--- config.mk ---
export PLATFORM = asap7
export DESIGN_NAME = mcast_tx_port
export DESIGN_NICKNAME = d
export VERILOG_FILES = /design/src/rtl/mcast_tx_port.sv
export SDC_FILE = /design/constraint.sdc
export NUM_CORES = 1
export LEC_CHECK = 0
export ABC_AREA = 1
export BUFFER_PORTS_ARGS = -buffer_cell BUFx2_ASAP7_75t_R
export CORE_MARGIN = 1
export CORE_UTILIZATION = 58
export CORNER = WC
export DETAILED_ROUTE_END_ITERATION = 16
export PLACE_DENSITY = 0.89
export SETUP_SLACK_MARGIN = 40.0
export SLEW_MARGIN = 5
export SYNTH_ARGS = -nofsm -noshare
export SYNTH_HDL_FRONTEND = slang
export SYNTH_SLANG_ARGS = --single-unit
--- constraint.sdc ---
# times in ps, capacitances in fF
create_clock -name clk -period 449 [get_ports clk]
set_input_delay 89.8 -clock clk [delete_from_list [all_inputs] [get_ports clk]]
set_output_delay 89.8 -clock clk [all_outputs]
set_load 5 [all_outputs]
--- src/rtl/mcast_tx_port.sv ---
// Multicast crossbar transmit port: buffers flits in a FIFO and keeps the head flit
// on the crossbar until every destination in its mask has acknowledged it.
module mcast_tx_port #(
  parameter int PORTS = 2,
  parameter int WIDTH = 8,
  parameter int DEPTH = 4
) (
  input  logic                       clk,
  input  logic                       rst_n,
  input  logic [WIDTH-1:0]           in_data,
  input  logic [PORTS-1:0]           in_dest,
  input  logic                       in_valid,
  output logic                       in_ready,
  output logic [WIDTH-1:0]           xb_data,
  output logic [PORTS-1:0]           xb_dest,
  input  logic [PORTS-1:0]           ack,
  output logic                       done,
  output logic [$clog2(DEPTH+1)-1:0] level
);

  localparam int LW = $clog2(DEPTH + 1);
  localparam int PW = $clog2(DEPTH);

  typedef enum logic {IDLE, SEND} state_t;

  state_t           state;
  logic [PW-1:0]    rd_ptr;
  logic [PW-1:0]    wr_ptr;
  logic [PORTS-1:0] pending;
  logic [WIDTH-1:0] data_mem [DEPTH];
  logic [PORTS-1:0] dest_mem [DEPTH];

  logic             push;
  logic             retire;
  logic [PORTS-1:0] remain;

  // in_ready looks at level only, so a retire never opens a slot in the same cycle.
  assign in_ready = rst_n && (level < LW'(DEPTH));
  assign push     = in_valid && in_ready && (in_dest != '0);
  assign remain   = pending & ~ack;
  assign retire   = (state == SEND) && (remain == '0);

  assign xb_data  = (state == SEND) ? data_mem[rd_ptr] : '0;
  assign xb_dest  = (state == SEND) ? pending : '0;

  always_ff @(posedge clk) begin
    if (push) begin
      data_mem[wr_ptr] <= in_data;
      dest_mem[wr_ptr] <= in_dest;
    end
  end

  always_ff @(posedge clk or negedge rst_n) begin
    if (!rst_n) begin
      state   <= IDLE;
      rd_ptr  <= '0;
      wr_ptr  <= '0;
      pending <= '0;
      level   <= '0;
      done    <= 1'b0;
    end else begin
      done <= retire;
      if (push)   wr_ptr <= wr_ptr + PW'(1);
      if (retire) rd_ptr <= rd_ptr + PW'(1);
      case ({push, retire})
        2'b10:   level <= level + LW'(1);
        2'b01:   level <= level - LW'(1);
        default: level <= level;
      endcase
      case (state)
        IDLE: begin
          if (push) begin
            state   <= SEND;
            pending <= in_dest;
          end
        end
        SEND: begin
          // The next head comes from the FIFO if one is stored, else straight from a same-cycle push.
          if (!retire) begin
            pending <= remain;
          end else if (level > LW'(1)) begin
            pending <= dest_mem[rd_ptr + PW'(1)];
          end else if (push) begin
            pending <= in_dest;
          end else begin
            state   <= IDLE;
            pending <= '0;
          end
        end
        default: begin
          state   <= IDLE;
          pending <= '0;
        end
      endcase
    end
  end

endmodule

==> summary.txt, run 1 <==
Status
  – Status: complete, but fails checks
  – Failing checks: setup timing

Setup path
  – Worst reg2reg setup slack: 37 ps
  – CP endpoint kind: output pin
  – Max stage delay cell, worst path: DFFASRHQNx1
  – CP delay by family, top: flip-flops
  – WS Path Type: register to output pin
  – Crit path max fanout: 12
  – Most used cell, CP: AO21x1
  – Buf/Inv on CP: 3
  – Worst path max stage delay: 114 ps
  – Crit path DAT: 393 ps
  – CP Cell Sequence: INVx2 > BUFx6f > AO21x1 > AO21x1 > AOI21x1 > BUFx3
  – Critical Path Start Type: register
  – WP data required: 359 ps

Clock network
  – Reg clk slew, reported paths: 82 ps
  – Clock Tree Root: BUFx2
  – Max Buffers Root-to-Sink: 2
  – H-tree level count: 2
  – Cts hold-fix bufs: 0
  – Worst skew pair latency: 89 ps
  – CTS Buf Count: 5
  – CTS tree: built
  – Clock tree sinks: 51

STA
  – Final setup fails: 8
  – Period Utilization, post-route: 108%
  – FMAX: 2070 MHz
  – Skew final: 9.59 ps
  – Slew at the pin closest to its max-slew limit: 131 ps
  – Final worst slack: -34.3 ps
  – RSZ-0062 raised after global routing: yes
  – Slew Limit Fails: 0
  – Final min period: 483 ps
  – Final hold viol count: 0
  – Relative slew margins: 58.9%

Routing
  – M2 wire length: 260 um
  – Vias per cell: 6.73
  – Drt drc: 0
  – Post-DRT Antenna Nets: 0
  – Routed wl M3: 415 um
  – Post-Route WL: 775 um
  – Pre-antenna DRT Iters: 2
  – Vias: 2781
  – M4 wire len: 73 um
  – DRT iter0 DRCs: 55
  – Wire per inst: 1.88 um

Die
  – Total Die Area: 105 um^2
  – Starting density of the core: 59.2%
  – Die Wd: 10.2 um
  – I/O Pins: 30
  – DIE HEIGHT: 10.2 um
  – Core Area: 66.5 um^2
  – Row cnt: 30

Global routing
  – First-pass GRT wire length: 1030 um
  – Pin count of the biggest net entering global routing: 21
  – Vias in the first global route: 2324
  – Total gr overflow: 0
  – Total track usage: 7.79%

Place
  – Area after DPL: 42.0 um^2
  – Final RePlAce weighted congestion: 0.508
  – DP Worst Slack: 44.4 ps
  – IO Port Bufs: 29
  – DP HPWL: 447 um

Yosys
  – Sequential element share of the synthesized area: 40.3%
  – Ranking of synthesized cells by area: DFFHQNx1 30%, OAI21x1 14%, DFFASRHQNx1 11%
  – Synth cell types: 26
  – Mapped Area: 39.3 um^2
  – Mean Syn Cell Area: 0.140 um^2
  – Top-area cell type share of the netlist area: 29.7%
  – Synthesis Warnings: 1
  – Mapped Cells: 281
  – #FFs+latches synth: 51
  – Dominant cell type by area after synthesis: DFFHQNx1

Layout
  – Area added between synthesis and finish: 19.8%
  – # diodes: 0
  – Fillers: 285
  – Sequential cell area: 15.8 um^2
  – Cell area after layout: 47.1 um^2
  – Multi-input gate area: 21.1 um^2
  – Fraction of layout cells with a size suffix above 1: 30.0%
  – Final nets: 367

Pwr
  – Tot Pwr: 0.660 mW
  – Leakage power: 506 nW
  – Worst-case vdd ir drop: 3.46 mV
  – P per Cell Area: 14000 nW/um^2

Hold path
  – Worst hold path type: input pin to register

Job
  – Max-cap violations: 0
==> per-layer routing <==
layer / GRT usage, % / share of wire [%] / up-vias
M1: - / - / 1046
M2: 17.6 / 34 / 1533
M3: 15.7 / 54 / 167
M4: 2.12 / 9.4 / 35
M5: 2.42 / 3.4 / 0
M6: 0 / 0 / 0
M7: 0 / 0 / -
==> worst register-to-register path, stage by stage, from the launching register on <==
cell and delay, ps:
DFFASRHQNx1 126, BUFx3 44, BUFx6f 28, NAND3x2 20, NOR2x2 30, NAND2x2 38, BUFx6f 42, NOR2x2 31
NAND2x1 41, OAI21x1 22
==> state kept, by name, summed over array words and instances (netlist names) <==
signal    count
rd_ptr        2
state         1
dest_mem      8
data_mem     32
done          1
pending       2
wr_ptr        2
level         3
==> per-stage QoR <==
stage | utilization, % | hold slack (ps) | setup TNS, ps | cells
2_1_floorplan | - | 61.6 | 0 | 291
3_3_place_gp | 63.2 | 74.6 | 0 | 371
3_5_place_dp | 63.2 | 75.4 | 0 | 371
4_1_cts | 66.4 | 23.2 | -248 | 389
5_1_grt | 70.9 | 16.6 | -373 | 413
6_report | 70.9 | 22.7 | -251 | 413
==> final timing paths <==
path	from	end	cells after the start
hold reg to reg	data_mem[3][2]	data_mem[3][2]	1
min in group asynchronous	rst_n	state	2
max in group asynchronous	rst_n	level[0]	2
hold / removal	in_data[0]	data_mem[3][0]	3
setup / recovery	rd_ptr[1]	xb_data[5]	6
setup reg to reg	level[2]	data_mem[1][4]	9
==> cells in the mapped netlist <==
cell	count
AND2x2	4
AND3x1	3
AO21x1	34
AOI21x1	16
AOI22x1	1
BUFx12f	4
BUFx2	8
BUFx3	3
BUFx6f	4
DFFASRHQNx1	11
DFFHQNx1	40
INVx1	19
INVx2	1
NAND2x1	47
NAND2x2	5
NAND3x1	5
NAND3x2	1
NOR2x1	15
NOR2x2	4
NOR3x1	1
OA21x2	1
OAI21x1	47
OR3x1	1
TIEHIx1	1
XOR2x1	2
XOR2x2	3
==> report_power, final <==
part	leakage [nW]	total, mW	switching [mW]	internal, mW
Clock	12.6	0.0556	0.0363	0.0193
Combinational	343	0.351	0.192	0.159
Sequential	151	0.253	0.0466	0.206
Total	506	0.660	0.275	0.385
==> cell type report <==
cell class	instances	share of cell area, %
clock inverters	2	0.897
multi-input cells	196	44.7
flip-flops and latches	51	33.6
repair buffers	67	12.8
clock buffers	6	1.21
tie cells	11	1.02
inverters	20	2.01
well taps	60	3.71
==> cells by family (layout without fill, tap and decap cells) <==
logic type | count (synthesis) | after routing | share of synthesized area, %
AOI/OAI and AO/OA | 99 | 99 | 26.9
and+or+nand+nor | 86 | 92 | 22.1
DFF | 51 | 51 | 40.3
buffers and inverters | 39 | 95 | 8.56
xor gates and xnor gates | 5 | 5 | 2.11
other | 1 | 11 | 0.111
==> layout by cell type, fill, tap and decap left out, drive strengths merged <==
cell type	Yosys	layout
BUF	19	73
NAND2	52	52
OAI21	47	47
DFFHQN	40	40
AO21	34	34
NOR2	19	25
INV	20	21
AOI21	16	16
DFFASRHQN	11	11
TIEHI	1	11
NAND3	6	6
XOR2	5	5
AND2	4	4
AND3	3	3
NOR3	1	1
OA21	1	1
OR3	1	1
AOI22	1	1
CKINVDC	0	1
==> timing repair <==
action | 4_1_cts | 5_1_grt
cloned | 0 | 7
endpoints found under the setup margin | 12 | 51
hold endpoints to repair | 0 | 0
pin swaps | 19 | 12
resized for setup | 19 | 33
setup buffers | 10 | 17
Power figures use the tool's default switching activity.
==> inputs of run 2 (changes only) <==
- ABC_AREA: 1 -> unset
- CAP_MARGIN: unset -> 20
==> run 2 against run 1 <==
Net effect:
- the flow still finishes with violations (setup timing)
- non-clock buffer count decreased by 21
- routed wire length decreased by 24%
- global-route usage is 0.23 points lower
- core utilization rose by 0.53 points
- critical endpoint is now xb_data[6]
- largest cell class unchanged
- largest power group unchanged
==> summary.txt, run 2 <==
Routing
  – Post-DRT Antenna Nets: 0 (unchanged)
  – Routed wl M3: 300 um (-28%)
  – M4 wire len: 46 um (-37%)
  – M2 wire length: 223 um (-14%)
  – Vias per cell: 6.42 (-4.7%)
  – Vias: 2414 (-13%)
  – Wire per inst: 1.57 um (-16%)
  – DRT iter0 DRCs: 30 (-45%)
  – Post-Route WL: 591 um (-24%)
  – Pre-antenna DRT Iters: 4 (+2)
  – Drt drc: 0 (unchanged)

Yosys
  – Mapped Cells: 270 (-3.9%)
  – Share of flip-flops with an asynchronous set or reset: 21.6% (unchanged)
  – Top-area cell type share of the netlist area: 32.4% (+2.7 points)
  – Dominant synthesized flop cell: DFFHQNx1
  – Sequential element share of the synthesized area: 43.9% (+3.7 points)
  – Commonest cells in the synthesized netlist: 53 x NAND2x1, 42 x OA21x2, 40 x DFFHQNx1, 27 x INVx1, 20 x OA211x2
  – Most frequent cell after synthesis: NAND2x1
  – Ranking of synthesized cells by area: DFFHQNx1 32%, NAND2x1 13%, OA21x2 12%
  – Mean Syn Cell Area: 0.133 um^2 (-4.6%)
  – Synth cell types: 29 (+12%)
  – Dominant cell type by area after synthesis: DFFHQNx1
  – #FFs+latches synth: 51 (unchanged)
  – Mapped Area: 36.0 um^2 (-8.4%)
  – Synthesis Warnings: 1 (unchanged)

Clock network
  – Worst skew pair latency: 88 ps (about the same)
  – H-tree level count: 2 (unchanged)
  – Cts hold-fix bufs: 0 (unchanged)
  – Clock Tree Root: BUFx2
  – Clock tree sinks: 51 (unchanged)
  – Max Buffers Root-to-Sink: 2 (unchanged)
  – Reg clk slew, reported paths: 76 ps (-6 ps)
  – CTS tree: built
  – CTS Buf Count: 5 (unchanged)

Layout
  – Most frequent cells in the layout: 53 x NAND2x1, 42 x OA21x2, 40 x DFFHQNx1
  – Most common cell after layout, fill and taps aside: NAND2x1
  – Layout Cells excl Fill: 376 (-9.0%)
  – # diodes: 0 (unchanged)
  – Area added between synthesis and finish: 17.3%
  – Max reg flops: 32 (unchanged)
  – Biggest registers after layout: data_mem (32), dest_mem (8), level (3)
  – Sequential cell area: 15.8 um^2 (unchanged)
  – Fraction of layout cells with a size suffix above 1: 43.1% (+13 points)
  – Fillers: 284 (-0.35%)
  – Final nets: 334 (-9.0%)
  – Largest Register: data_mem
  – Multi-input gate area: 17.5 um^2 (-17%)

Pwr
  – Internal: 0.432 mW (+12%)
  – Clock group share of total power: 13.1% (+4.7 points)
  – Switching power: 0.222 mW (-19%)
  – Worst-case vdd ir drop: 3.84 mV (+11%)
  – P per Cell Area: 15500 nW/um^2 (+11%)
  – Tot Pwr: 0.654 mW (-0.88%)
  – Reg power frac: 36.3% (-2.1 points)
  – Leakage power: 464 nW (-8.4%)
  – Gate power share: 50.6% (-2.6 points)
  – Net Sw Frac: 33.9% (-7.7 points)

STA
  – Final setup fails: 8 (unchanged)
  – Slew at the pin closest to its max-slew limit: 130 ps (-1.16 ps)
  – Period Utilization, post-route: 110% (+2.8 points)
  – Hold slack final: 19.8 ps (-2.97 ps)
  – RSZ-0062 raised after global routing: yes
  – Final min period: 496 ps (+12.4 ps)
  – Slew Limit Fails: 0 (unchanged)
  – Relative slew margins: 59.3% (+0.36 points)
  – Skew final: 10.1 ps (+0.493 ps)
  – Final hold viol count: 0 (unchanged)
  – Final worst slack: -46.7 ps (-12.4 ps)
  – FMAX: 2020 MHz (-2.5%)

Hold path
  – Worst hold path type: input pin to asynchronous set/reset pin

Die
  – Row cnt: 28 (-6.7%)
  – I/O Pins: 30 (unchanged)
  – DIE HEIGHT: 9.88 um (-3.4%)
  – Starting density of the core: 60.9% (+1.7 points)
  – Total Die Area: 97.7 um^2 (-6.8%)
  – Die Wd: 9.88 um (-3.4%)
  – Core Area: 59.2 um^2 (-11%)

Global routing
  – First-pass GRT wire length: 965 um (-5.9%)
  – Total track usage: 7.56% (-0.23 points)
  – Pin count of the biggest net entering global routing: 24 (+14%)
  – Total gr overflow: 0 (unchanged)
  – Vias in the first global route: 2251 (-3.1%)

Place
  – Placed instance count: 362 (-2.4%)
  – IO Port Bufs: 29 (unchanged)
  – DP HPWL: 414 um (-7.3%)
  – Final RePlAce weighted congestion: 0.534 (+5.2%)

Setup path
  – WP data required: 359 ps (about the same)
  – Critical Path Start Type: register
  – Crit path DAT: 406 ps (+12 ps)
  – Crit path max fanout: 16 (+4)
  – WS Path Type: register to output pin
  – CP endpoint kind: output pin

Job
  – Max-cap violations: 0 (unchanged)

Status
  – Status: complete, but fails checks
  – Failing checks: setup timing
[run 2: worst max-delay path: stages, from the launching register on]
cell and delay (ps):
DFFASRHQNx1 109, BUFx5 57, NAND2x1 16, OA211x2 54, OA21x2 38, BUFx2 41
[run 2: through the flow]
| step | area (um^2) | worst slack [ps] | TNS, ps | util, % |
|---|---|---|---|---|
| floorplan | 36.5 | 42.8 | 0 | - |
| global placement | 39.7 | 44.1 | 0 | 67.1 |
| detailed placement | 39.7 | 42.2 | 0 | 67.1 |
| CTS | 41.9 | -47.6 | -324 | 70.8 |
| global route | 42.3 | -59.1 | -418 | 71.4 |
| finish | 42.3 | -46.7 | -319 | 71.4 |
[run 2: power groups by stage]
| stage | Clock [mW] | Sequential, mW | Combinational, mW |
|---|---|---|---|
| 6_report | 0.0856 | 0.237 | 0.331 |
| 5_1_grt | 0.0883 | 0.241 | 0.344 |
| 4_1_cts | 0.0859 | 0.237 | 0.326 |
| 3_5_place_dp | 0 | 0.242 | 0.305 |
| 3_3_place_gp | 0 | 0.241 | 0.303 |
| 2_1_floorplan | 0 | 0.237 | 0.264 |
[run 2: timing repair]
action / 4_1_cts / 5_1_grt
endpoints found under the hold margin: 0 / 0
setup buffers: 3 / 3
resized for setup: 23 / 5
setup endpoints to repair: 9 / 29
pin swaps: 0 / 1
[run 2: cells by family after synthesis]
logic type                after synthesis  share of synthesized area [%]
and+or+nand+nor                        91                           22.9
xor gates and xnor gates                7                           3.11
buffers and inverters                  42                           7.32
AOI/OAI and AO/OA                      78                           22.6
other                                   1                          0.121
DFF                                    51                           43.9
[run 2: metal layers]
metal / vias up / part of all wire [%] / track usage, %
M6: 0 / 0 / 0
M1: 973 / - / -
M7: - / 0 / 0
M4: 28 / 7.8 / 1.82
M5: 0 / 3.4 / 2.71
M2: 1281 / 38 / 15.9
M3: 132 / 51 / 16.2
[run 2: final timing paths]
check | from | to | slack (ps) | cells past startpoint
setup reg to reg | level[2] | data_mem[1][5] | 48 | 7
min in group clk | in_data[4] | data_mem[0][4] | 28 | 2
setup / recovery | rd_ptr[1] | xb_data[6] | -47 | 5
max in group asynchronous | rst_n | wr_ptr[1] | 389 | 2
hold reg to reg | data_mem[3][3] | data_mem[3][3] | 96 | 2
hold / removal | rst_n | rd_ptr[1] | 20 | 2
[run 2: area by class of cell]
class / instances / share of cell area (%)
Timing Repair Buffer: 46 / 9.62
Sequential cell: 51 / 37.5
Multi-Input combinational cell: 176 / 41.5
Tap cell: 56 / 3.86
Tie cell: 11 / 1.14
Clock buffer: 8 / 3.41
Inverter: 28 / 3.04
